## config.mk

```make
export PLATFORM = asap7
export DESIGN_NAME = program_loader
export DESIGN_NICKNAME = d
export VERILOG_FILES = /design/src/rtl/program_loader.sv
export SDC_FILE = /design/constraint.sdc
export NUM_CORES = 1
export LEC_CHECK = 0
export CORE_MARGIN = 1.5
export CORE_UTILIZATION = 58
export CORNER = WC
export DETAILED_ROUTE_END_ITERATION = 6
export DONT_BUFFER_PORTS = 1
export GPL_ROUTABILITY_DRIVEN = 0
export HOLD_SLACK_MARGIN = 5.0
export PLACE_DENSITY_LB_ADDON = 0.3
export RECOVER_POWER = 50
export SKIP_LAST_GASP = 1
export SLEW_MARGIN = 20
export SYNTH_ARGS = -nofsm -noshare
export SYNTH_HDL_FRONTEND = slang
export SYNTH_SLANG_ARGS = --single-unit
```

## constraint.sdc

```tcl
# times in ps, capacitances in fF
create_clock -name clk -period 759 [get_ports clk]
set_input_delay 37.95 -clock clk [delete_from_list [all_inputs] [get_ports clk]]
set_output_delay 37.95 -clock clk [all_outputs]
set_load 2 [all_outputs]
```

## src/rtl/program_loader.sv

```systemverilog
// Framed byte-stream boot loader: parses sync/address/length/payload/checksum,
// writes payload bytes into program memory and holds the core in reset until a good frame lands.
module program_loader #(
    parameter int MAX_BYTES    = 4096,
    parameter int IDLE_TIMEOUT = 65535
) (
    input  logic        clk,
    input  logic        reset,
    input  logic        rx_valid,
    input  logic [7:0]  rx_data,
    output logic        rx_ready,
    output logic [31:0] write_address,
    output logic [7:0]  write_data,
    output logic        write_enable,
    output logic        cpu_reset_n,
    output logic        load_busy,
    output logic        load_done,
    output logic        load_error,
    output logic [1:0]  error_code
);

    typedef enum logic [2:0] {
        S_IDLE, S_ADDR, S_LEN, S_PAYLOAD, S_CHECK, S_DONE, S_ERROR
    } state_t;

    localparam logic [7:0]  SYNC_BYTE  = 8'hA5;
    localparam logic [31:0] LEN_LIMIT  = 32'(MAX_BYTES);
    localparam logic [31:0] TIMER_LAST = 32'(IDLE_TIMEOUT - 1);

    state_t      r_state, w_state_next;
    logic        r_rx_ready;
    logic [1:0]  r_hdr_cnt, w_hdr_cnt_next;
    logic [31:0] r_addr, w_addr_next;
    logic [31:0] r_len, w_len_next;
    logic [31:0] r_idx, w_idx_next;
    logic [7:0]  r_sum, w_sum_next;
    logic [31:0] r_timer, w_timer_next;
    logic [1:0]  r_err_code, w_err_code_next;
    logic        r_we, w_we_next;
    logic [31:0] r_waddr, w_waddr_next;
    logic [7:0]  r_wdata, w_wdata_next;

    logic        w_accept;
    logic        w_in_frame;
    logic [31:0] w_len_full;

    assign w_accept   = rx_valid & r_rx_ready;
    assign w_in_frame = (r_state == S_ADDR) || (r_state == S_LEN) ||
                        (r_state == S_PAYLOAD) || (r_state == S_CHECK);
    // Header fields arrive little-endian, so each new byte shifts in from the top.
    assign w_len_full = {rx_data, r_len[31:8]};

    always_comb begin
        w_state_next    = r_state;
        w_hdr_cnt_next  = r_hdr_cnt;
        w_addr_next     = r_addr;
        w_len_next      = r_len;
        w_idx_next      = r_idx;
        w_sum_next      = r_sum;
        w_timer_next    = r_timer;
        w_err_code_next = r_err_code;
        w_we_next       = 1'b0;
        w_waddr_next    = r_waddr;
        w_wdata_next    = r_wdata;

        unique case (r_state)
            S_IDLE, S_DONE, S_ERROR: begin
                if (w_accept && rx_data == SYNC_BYTE) begin
                    w_state_next    = S_ADDR;
                    w_hdr_cnt_next  = 2'd0;
                    w_err_code_next = 2'b00;
                    w_timer_next    = 32'd0;
                    w_sum_next      = 8'd0;
                    w_idx_next      = 32'd0;
                end
            end
            S_ADDR: begin
                if (w_accept) begin
                    w_addr_next    = {rx_data, r_addr[31:8]};
                    w_hdr_cnt_next = r_hdr_cnt + 2'd1;
                    if (r_hdr_cnt == 2'd3) begin
                        w_state_next = S_LEN;
                    end
                end
            end
            S_LEN: begin
                if (w_accept) begin
                    w_len_next     = w_len_full;
                    w_hdr_cnt_next = r_hdr_cnt + 2'd1;
                    if (r_hdr_cnt == 2'd3) begin
                        if (w_len_full > LEN_LIMIT) begin
                            w_state_next    = S_ERROR;
                            w_err_code_next = 2'b01;
                        end else if (w_len_full == 32'd0) begin
                            w_state_next = S_CHECK;
                        end else begin
                            w_state_next = S_PAYLOAD;
                        end
                    end
                end
            end
            S_PAYLOAD: begin
                if (w_accept) begin
                    w_we_next    = 1'b1;
                    w_waddr_next = r_addr + r_idx;
                    w_wdata_next = rx_data;
                    w_sum_next   = r_sum + rx_data;
                    w_idx_next   = r_idx + 32'd1;
                    if (r_idx == r_len - 32'd1) begin
                        w_state_next = S_CHECK;
                    end
                end
            end
            S_CHECK: begin
                if (w_accept) begin
                    if (rx_data == r_sum) begin
                        w_state_next = S_DONE;
                    end else begin
                        w_state_next    = S_ERROR;
                        w_err_code_next = 2'b10;
                    end
                end
            end
            default: w_state_next = S_IDLE;
        endcase

        // Idle watchdog only runs inside a frame; any accepted byte restarts it.
        if (w_in_frame) begin
            if (w_accept) begin
                w_timer_next = 32'd0;
            end else if (r_timer == TIMER_LAST) begin
                w_state_next    = S_ERROR;
                w_err_code_next = 2'b11;
            end else begin
                w_timer_next = r_timer + 32'd1;
            end
        end
    end

    always_ff @(posedge clk) begin
        if (reset) begin
            r_state    <= S_IDLE;
            r_rx_ready <= 1'b0;
            r_hdr_cnt  <= 2'd0;
            r_addr     <= 32'd0;
            r_len      <= 32'd0;
            r_idx      <= 32'd0;
            r_sum      <= 8'd0;
            r_timer    <= 32'd0;
            r_err_code <= 2'b00;
            r_we       <= 1'b0;
            r_waddr    <= 32'd0;
            r_wdata    <= 8'd0;
        end else begin
            r_state    <= w_state_next;
            r_rx_ready <= 1'b1;
            r_hdr_cnt  <= w_hdr_cnt_next;
            r_addr     <= w_addr_next;
            r_len      <= w_len_next;
            r_idx      <= w_idx_next;
            r_sum      <= w_sum_next;
            r_timer    <= w_timer_next;
            r_err_code <= w_err_code_next;
            r_we       <= w_we_next;
            r_waddr    <= w_waddr_next;
            r_wdata    <= w_wdata_next;
        end
    end

    assign rx_ready      = r_rx_ready;
    assign write_enable  = r_we;
    assign write_address = r_waddr;
    assign write_data    = r_wdata;
    assign cpu_reset_n   = (r_state == S_DONE);
    assign load_busy     = w_in_frame;
    assign load_done     = (r_state == S_DONE);
    assign load_error    = (r_state == S_ERROR);
    assign error_code    = r_err_code;

endmodule

```

==> metrics, run 1 <==
status=finished, violations left; failing checks=max-slew violations; core area=295 sq um; Top FF cell, synth=DFFHQNx1; Cell Area, Synth=175 sq um; sequential cell fraction of total power=50.6%; GR Util All Layers=9.53%; Max Root-Sink Buffers=2; Reg clk slew, reported paths=28 ps; crit path kind=reg2reg; MaxCap Viol Count=0; first-pass GRT wire length=5.13 mm; placed cell areas=approximately 170 sq um; Root Driver=BUFx4; Net Sw Frac=21.5%; DRC viols=0; worst setup margin=56.3 ps; Synth Warn #=1; worst vdd ir=1410 uV; Initial Utilization=59.4%; slew margin rel.=-30.5%; PwrDens=2560 nW/um^2; Setup TNS Final=0 ps; vias per cell=7.93; Syn Area/Cell=0.123 sq um; clock skew=11.3 ps; total number of vias=roughly 11k; #FFs+latches synth=185; fin crit share=92.6%; Leakage=2590 nW; clock power share=between 40% and 50%; fraction of registers with async set/reset=0%; Synth top area share=30.8%; Critical Path AT=806 ps; # fillers=between 1k and 1.5k; total global routing overflow=0; vias in the first global route=10.2k; Buffers on Ports=0; fin nets=1325; internal power=0.000351 W; Final setup viols=0; Yosys top cell by area=DFFHQNx1; Worst Tran Pin Value=418 ps; Seq. cell area=53.9 sq um; die area=415 sq um; worst min-delay path class=in2reg; worst skew pair latency=about 130 ps; Slew Viols, Final=47; Crit. End Element=flip-flop; Gate power share=2.9%; Area Growth Syn to Fin=0.191%; top cells by area, synth=DFFHQNx1 (31%), BUFx2 (7.8%), OA211x2 (7.7%); hpwl dp=about 2.4 mm; net count of the mapped netlist=1438; post-CTS setup buffers=0; crit-path max FO=62; net switching power figure=0.0000967 W; Final Cell Area=approximately 180 sq um; fin util=around three fifths; ANT nets after route=0; pin count of the biggest net entering global routing=70; CTS Sinks=between 150 and 200; DP Worst Slack=68.7 ps; Core Rows=63; ANT cells=0; most frequent cells in the layout=DFFHQNx1 (185), NAND2x1 (147), INVx1 (120), OA211x2 (115), XNOR2x2 (75); Total Wirelength=3.30 mm; Req. time, crit path=roughly 860 ps; Syn Inst Count=1420; Fin. Hold Viols=0; TritonCTS buffer count=17; DRT Pass-1 Iters=4; multi-input logic area=102 sq um; die width=20.4 um; final hold slack=about 10 ps; synth unique cells=37; CTS H-tree depth=4; WL/cell=~2.3 um; commonest non-fill, non-tap cell in the layout=DFFHQNx1; IO Pins=59; RSZ-0062 raised after global routing=no; Fmax achieved=1420 MHz; die height=just over 20 um; Setup crit start kind=flip-flop; CTS tree=done; post-layout min period=703 ps; DRT iter0 DRCs=288; share of layout cells above drive strength 1=38.9%; register area share after synthesis=30.8%
-- cells by family (layout without fill, tap and decap cells) --
family / after synthesis / in the layout / share of synthesized area (%)
buffers and inverters: 310 / 210 / 10.9
DFF: 185 / 185 / 30.8
adders and majority gates: 27 / 27 / 2.31
AOI/OAI and AO/OA: 288 / 288 / 18.9
xor gates and xnor gates: 132 / 132 / 12.1
and+or+nand+nor: 478 / 478 / 25.0
-- cell usage after synthesis (all sizes together) (28+ instances only) --
cell    number
OR2         47
OA21        54
BUF        190
NAND2      147
AOI21       30
AND3        62
AND2        43
AND4        33
INV        120
OA211      115
XOR2        57
AO21        32
XNOR2       75
OR3         65
NOR2        29
OAI21       28
DFFHQN     185
-- registers in the layout, indices dropped and copies added (netlist names) --
register / cells
r_sum: 8
rx_ready: 1
r_state: 3
write_address: 32
r_addr: 32
write_enable: 1
write_data: 8
r_idx: 32
r_hdr_cnt: 2
error_code: 2
r_timer: 32
r_len: 32
-- worst max-delay path, stage by stage (launching register included) --
cell and delay, ps:
DFFHQNx1 139, INVx1 38, OR3x1 56, BUFx5 68, AO21x1 74, OR5x1 103
OR5x1 87, NAND2x1 22, AND3x1 40
-- timing repair --
item | in CTS | in global routing
resized for setup | 0 | 0
endpoints found under the hold margin | 52 | 0
hold buffers | 35 | 0
-- metal layers --
| layer | share of wire, % | track usage [%] | wire length, um | vias to the layer above |
|---|---|---|---|---|
| M7 | 0 | 0 | 0 | - |
| M4 | 10 | 2.85 | 331 | 62 |
| M5 | 1.5 | 1.44 | 48 | 2 |
| M1 | - | - | - | 4500 |
| M3 | 46 | 18.4 | 1530 | 610 |
| M2 | 42 | 23.7 | 1390 | 6295 |
| M6 | 0.061 | 0 | 2 | 0 |
-- power groups by stage --
stage | registers [W] | logic (W) | clock network [W]
final | 0.000228 | 0.0000128 | 0.000209
after global routing | 0.000227 | 0.0000133 | 0.000217
after CTS | 0.000228 | 0.0000128 | 0.000210
after detailed placement | 0.000236 | 0.00000920 | 0
after global placement | 0.000236 | 0.00000916 | 0
after floorplan | 0.000236 | 0.0000100 | 0
-- final timing paths --
path | startpoint | end | slack (ps) | cells after the start
max | r_state[2]$_SDFF_PP0_ | r_idx[29]$_SDFFE_PP0P_ | 56 | 8
min | rx_data[0] | r_len[24]$_SDFFE_PP0P_ | 10 | 3
max reg2reg | r_state[2]$_SDFF_PP0_ | r_idx[29]$_SDFFE_PP0P_ | 56 | 8
min reg2reg | r_timer[21]$_SDFF_PP0_ | r_timer[21]$_SDFF_PP0_ | 89 | 1
-- final cells by class --
type                    instances  area share (%)
repair buffers                 58            2.45
flip-flops and latches        185            30.7
inverters                     120            2.99
multi-input cells             925            58.2
clock buffers                  25            3.03
well taps                     126            2.09
clock inverters                 7           0.532
-- stage by stage --
| step | power (W) | instances |
|---|---|---|
| 2_1_floorplan | 0.000246 | 1420 |
| 3_3_place_gp | 0.000245 | 1379 |
| 3_5_place_dp | 0.000245 | 1379 |
| 4_1_cts | 0.000451 | 1446 |
| 5_1_grt | 0.000458 | 1446 |
| 6_report | 0.000450 | 1446 |
Power figures use the tool's default switching activity.
==> inputs of run 2 (changes only) <==
Settings changed: CORE_MARGIN 1.5 to 2.5.
==> run 2 against run 1 <==
Against the previous run:
- the flow still finishes with violations (max-slew violations)
- design area grew 0.33%
- wire length rose by 3.7%
- sequential power about the same
- critical path depth grew 2
- global-route usage fell by 1.5 points
- clock-buffer cell count grew 1
- critical path type unchanged
- largest power group unchanged
==> metrics, run 2 (synthesis gave the netlist of run 1 again) <==
Leakage=2600 nW (was 2590 nW); MaxCap Viol Count=0 (unchanged); Req. time, crit path=881 ps (was 862 ps); slowest stage cell on the critical path=AND5x1 (was DFFHQNx1); vias in the first global route=10.2k (about the same); first-pass GRT wire length=5.34 mm (was 5.13 mm); post-CTS setup buffers=0 (unchanged); CTS Sinks=185 (unchanged); DRC viols=0 (unchanged); total global routing overflow=0 (unchanged); worst skew pair latency=130 ps (about the same); core area=295 sq um (unchanged); share of layout cells above drive strength 1=38.8% (was 38.9%); most frequent cells in the layout=DFFHQNx1 (185), NAND2x1 (147), INVx1 (120), OA211x2 (115), XNOR2x2 (75) (unchanged); die height=22.4 um (was 20.4 um); total number of vias=11.6k (was 11.5k); Core Rows=63 (unchanged); ANT nets after route=0 (unchanged); GR Util All Layers=8.04% (was 9.53%); Critical Path AT=832 ps (was 806 ps); fin nets=1324 (was 1325); vias per cell=8.00 (was 7.93); Final setup viols=0 (unchanged); Final Power=0.000463 W (was 0.000450 W); Setup crit start kind=flip-flop (unchanged); crit-path max FO=18 (was 62); post-layout min period=710 ps (was 703 ps); Total Wirelength=3.42 mm (was 3.30 mm); worst vdd ir=1510 uV (was 1410 uV); Root Driver=BUFx4 (unchanged); CP max stage delay=147 ps (was 139 ps); RSZ-0062 raised after global routing=no (unchanged); Slew Viols, Final=118 (was 47); fin crit share=93.6% (was 92.6%); DRT Pass-1 Iters=3 (was 4); Max Root-Sink Buffers=2 (unchanged); crit path buf inv count=1 (was 2); Buffers on Ports=0 (unchanged); hpwl dp=2.52 mm (was 2.41 mm); slew margin rel.=-60.4% (was -30.5%); CP top delay family=simple AND/OR/NAND/NOR gates (unchanged); CTS tree=done (unchanged); Fin. Hold Viols=0 (unchanged); die width=22.4 um (was 20.4 um); clock skew=10.8 ps (was 11.3 ps); WL/cell=2.37 um (was 2.28 um); die area=501 sq um (was 415 sq um); crit-path cells=AND4x1 -> AND5x1 -> XNOR2x2 -> AND3x1 -> AND5x1 -> AND5x1 -> AND5x1 -> OR3x1 -> AOI21x1 -> BUFx2 (was INVx1 -> OR3x1 -> BUFx5 -> AO21x1 -> OR5x1 -> OR5x1 -> NAND2x1 -> AND3x1); Reg clk slew, reported paths=28 ps (about the same); Crit. End Element=flip-flop (unchanged); failing checks=max-slew violations (unchanged); IO Pins=59 (unchanged); TritonCTS buffer count=17 (unchanged); DRT iter0 DRCs=349 (was 288); CTS H-tree depth=4 (unchanged); Post-CTS Resized=0 (unchanged); Worst Tran Pin Value=513 ps (was 418 ps); status=finished, violations left (unchanged); commonest non-fill, non-tap cell in the layout=DFFHQNx1 (unchanged); pin count of the biggest net entering global routing=62 (was 70); most frequent CP cell=AND5x1 (was OR5x1); Fmax achieved=1410 MHz (was 1420 MHz); worst min-delay path class=in2reg (unchanged); Setup TNS Final=0 ps (unchanged); Area Growth Syn to Fin=0.524% (was 0.191%); ANT cells=0 (unchanged); crit path kind=reg2reg (unchanged); Initial Utilization=59.4% (unchanged); PwrDens=2630 nW/um^2 (was 2560 nW/um^2)
run 2: area by class of cell:
class | instances | area (sq um)
Clock buffer | 26 | 5.88
Timing Repair Buffer | 57 | 4.20
Sequential cell | 185 | 53.9
Multi-Input combinational cell | 925 | 102
Inverter | 120 | 5.25
Clock inverter | 6 | 1.05
Fill cell | 1509 | 119
Tap cell | 126 | 3.67
run 2: repair_timing:
| item | CTS | global route |
|---|---|---|
| hold buffers | 37 | 0 |
| endpoints found under the setup margin | 0 | 0 |
| hold endpoints to repair | 51 | 0 |
run 2: per-layer routing:
metal / vias up / wire [um] / global-route usage, %
M1: 4499 / - / -
M2: 6418 / 1410 / 19.8
M3: 594 / 1610 / 15.4
M4: 49 / 348 / 2.65
M5: 0 / 44 / 1.13
M6: 0 / 0 / 0
M7: - / 0 / 0
run 2: path summary, 6_finish.rpt:
path / endpoint / cells past startpoint / start / slack, ps
max: r_state[1]$_SDFF_PP0_ / 10 / r_len[3]$_SDFFE_PP0P_ / 49
min: r_len[24]$_SDFFE_PP0P_ / 3 / rx_data[0] / 11
max reg2reg: r_state[1]$_SDFF_PP0_ / 10 / r_len[3]$_SDFFE_PP0P_ / 49
min reg2reg: r_timer[26]$_SDFF_PP0_ / 1 / r_timer[26]$_SDFF_PP0_ / 87
run 2: power breakdown:
part | total (W) | leakage, nW | switching, W | internal [W]
Combinational | 0.0000131 | 2000 | 0.00000709 | 0.00000403
Sequential | 0.000228 | 463 | 0.0000000757 | 0.000227
Clock | 0.000222 | 135 | 0.0000891 | 0.000133
Total | 0.000463 | 2600 | 0.0000962 | 0.000364
run 2: tightest hold or removal path: cells and delay by family:
kind | cells | cell delay, ps
buffers and inverters | 2 | 69
AOI/OAI and AO/OA | 1 | 53
run 2: per-stage QoR:
stage / instances / setup slack, ps / utilization (%) / hold WS (ps) / instance area, sq um
2_1_floorplan: 1420 / 15.9 / - / 73.9 / 175
5_1_grt: 1445 / 30.7 / 59.7 / 7.81 / 176
6_report: 1445 / 48.6 / 59.7 / 11.4 / 176
3_5_place_dp: 1376 / 61.4 / 56.5 / 43.0 / 167
4_1_cts: 1445 / 57.8 / 59.8 / 6.64 / 176
3_3_place_gp: 1374 / 68.3 / 56.4 / 43.3 / 166
==> inputs of run 3 (changes only) <==
Clock period 759 ps to 605 ps, I/O delays scaled along.
==> run 3 against run 2 <==
Against the previous run:
- the flow finishes with violations (negative hold slack, negative setup slack)
- worst setup slack worse by 52 ps
- maximum frequency increased by 17%
- design area rose by 7.5%
- via count grew 7.4%
- register-to-register slack got worse by 52 ps
- flip-flop and latch count unchanged
- clock-buffer cell count down 3
- total power up 18%
- clock power increased by 11%
- critical path type unchanged
- largest power group unchanged
- highest routed layer is now M7
==> metrics, run 3 (synthesis gave the netlist of run 1 again) <==
status=finished, violations left (unchanged); failing checks=negative hold slack, negative setup slack (was max-slew violations); DP Worst Slack=-13.6 ps (was 61.4 ps); post-layout min period=608 ps (was 710 ps); CP max stage delay=98 ps (was 147 ps); placed cell count=1485 (was 1376); Setup crit start kind=flip-flop (unchanged); clock power share=45.0% (was 48.0%); slowest stage cell on the critical path=DFFHQNx1 (was AND5x1); clock skew=9.45 ps (was 10.8 ps); most frequent cells in the layout=BUFx2 (228), DFFHQNx1 (185), NAND2x1 (146), INVx1 (117), OA211x2 (115) (was DFFHQNx1 (185), NAND2x1 (147), INVx1 (120), OA211x2 (115), XNOR2x2 (75)); die area=501 sq um (unchanged); crit-path max FO=4 (was 18); GR Util All Layers=8.50% (was 8.04%); fin crit share=101% (was 93.6%); Root Driver=BUFx4 (unchanged); net switching power figure=0.000119 W (was 0.0000962 W); core area=295 sq um (unchanged); die width=22.4 um (unchanged); Seq. cell area=53.9 sq um (unchanged); Final Cell Area=189 sq um (was 176 sq um); CP top delay family=simple AND/OR/NAND/NOR gates (unchanged); sequential cell fraction of total power=52.2% (was 49.2%); CTS Sinks=185 (unchanged); Fmax achieved=1640 MHz (was 1410 MHz); Total Wirelength=3.66 mm (was 3.42 mm); # fillers=1478 (was 1509); worst vdd ir=1470 uV (was 1510 uV); vias per cell=7.64 (was 8.00); Critical Path AT=714 ps (was 832 ps); commonest non-fill, non-tap cell in the layout=BUFx2 (was DFFHQNx1); pin count of the biggest net entering global routing=104 (was 62); DRT iter0 DRCs=212 (was 349); Area Growth Syn to Fin=8.05% (was 0.524%); RSZ-0062 raised after global routing=yes (was no); worst min-delay path class=in2reg (unchanged); crit path kind=reg2reg (unchanged); Leakage=2920 nW (was 2600 nW); crit-path cells=OR2x2 -> AOI21x1 -> OR3x1 -> AO211x2 -> OR5x1 -> OR5x1 -> OR5x1 -> XOR2x2 -> AND2x2 (was AND4x1 -> AND5x1 -> XNOR2x2 -> AND3x1 -> AND5x1 -> AND5x1 -> AND5x1 -> OR3x1 -> AOI21x1 -> BUFx2); DRT Pass-1 Iters=4 (was 3); CTS tree=done (unchanged); CTS H-tree depth=4 (unchanged); Fin. Hold Viols=7 (was 0); final non-filler cell total=1626 (was 1445); worst skew pair latency=130 ps (about the same); WL/cell=2.25 um (was 2.37 um); vias in the first global route=11.1k (was 10.2k); ANT cells=0 (unchanged); Gate power share=2.8% (about the same); Setup TNS Final=-3.47 ps (was 0 ps); Worst Tran Pin Value=216 ps (was 513 ps); PwrDens=2890 nW/um^2 (was 2630 nW/um^2); Initial Utilization=59.4% (unchanged); TritonCTS buffer count=17 (unchanged); Net Sw Frac=21.8% (was 20.8%); Buffers on Ports=0 (unchanged); MaxCap Viol Count=0 (unchanged); R2R setup slack=-3 ps (was 49 ps); final hold slack=-104 ps (was 11.4 ps); first-pass GRT wire length=5.62 mm (was 5.34 mm); total global routing overflow=0 (unchanged); die height=22.4 um (unchanged); Req. time, crit path=711 ps (was 881 ps); total number of vias=12.4k (was 11.6k); Max Root-Sink Buffers=2 (unchanged); slew margin rel.=32.6% (was -60.4%); fin nets=1505 (was 1324); share of layout cells above drive strength 1=46.7% (was 38.8%); Final setup viols=1 (was 0); Reg clk slew, reported paths=27 ps (was 28 ps); Core Rows=63 (unchanged); placed cell areas=175 sq um (was 167 sq um); ANT nets after route=0 (unchanged); worst setup margin=-3.47 ps (was 48.6 ps); multi-input logic area=103 sq um (was 102 sq um); DRC viols=0 (unchanged); internal power=0.000424 W (was 0.000364 W); crit path buf inv count=0 (was 1); Crit. End Element=flip-flop (unchanged); hpwl dp=2.62 mm (was 2.52 mm); Slew Viols, Final=0 (was 118); IO Pins=59 (unchanged); most frequent CP cell=OR5x1 (was AND5x1)
[run 3: layout make-up]
class                           instances  share of cell area, %
Clock inverter                          9                  0.694
Multi-Input combinational cell        926                   54.2
Tap cell                              126                   1.94
Timing Repair Buffer                  237                   9.31
Sequential cell                       185                   28.5
Inverter                              120                   2.80
Clock buffer                           23                   2.49
[run 3: final timing paths]
path	startpoint	end	cells past startpoint
max	r_state[0]$_SDFF_PP0_	r_idx[30]$_SDFFE_PP0P_	9
min	reset	r_sum[7]$_SDFFE_PP0P_	1
max reg2reg	r_state[0]$_SDFF_PP0_	r_idx[30]$_SDFFE_PP0P_	9
min reg2reg	r_timer[21]$_SDFF_PP0_	r_timer[21]$_SDFF_PP0_	1
[run 3: through the flow]
step	total power [W]	hold slack [ps]	util, %
floorplan	0.000308	66.2	-
global placement	0.000307	34.5	59.4
detailed placement	0.000307	35.4	59.4
CTS	0.000548	-104	63.8
global route	0.000558	-110	64.2
finish	0.000547	-104	64.2
[run 3: worst reg2reg max path, stage by stage, from the launching register on]
cell and delay, ps:
DFFHQNx1 98, OR2x2 49, AOI21x1 19, OR3x1 53
AO211x2 42, OR5x1 76, OR5x1 80, OR5x1 84
XOR2x2 58, AND2x2 28
[run 3: power groups by stage]
stage | clock network, W | registers [W] | logic [W]
after floorplan | 0 | 0.000296 | 0.0000120
after global placement | 0 | 0.000296 | 0.0000115
after detailed placement | 0 | 0.000296 | 0.0000115
after CTS | 0.000247 | 0.000286 | 0.0000152
after global routing | 0.000257 | 0.000285 | 0.0000159
final | 0.000246 | 0.000285 | 0.0000154
[run 3: metal layers]
layer	GRT usage [%]	wire (um)	vias up
M7	0	2	-
M6	0	0	4
M5	1.76	75	4
M4	2.08	364	71
M3	18.3	1880	662
M2	18.7	1330	6812
M1	-	-	4864
[run 3: repair_timing]
| action | in CTS | in global routing |
|---|---|---|
| resized for setup | 1 | 7 |
| endpoints found under the hold margin | 57 | 12 |
| cloned | 0 | 1 |
| pin swaps | 0 | 8 |
| setup buffers | 1 | 12 |
| hold buffers | 94 | 2 |
| endpoints found under the setup margin | 2 | 17 |
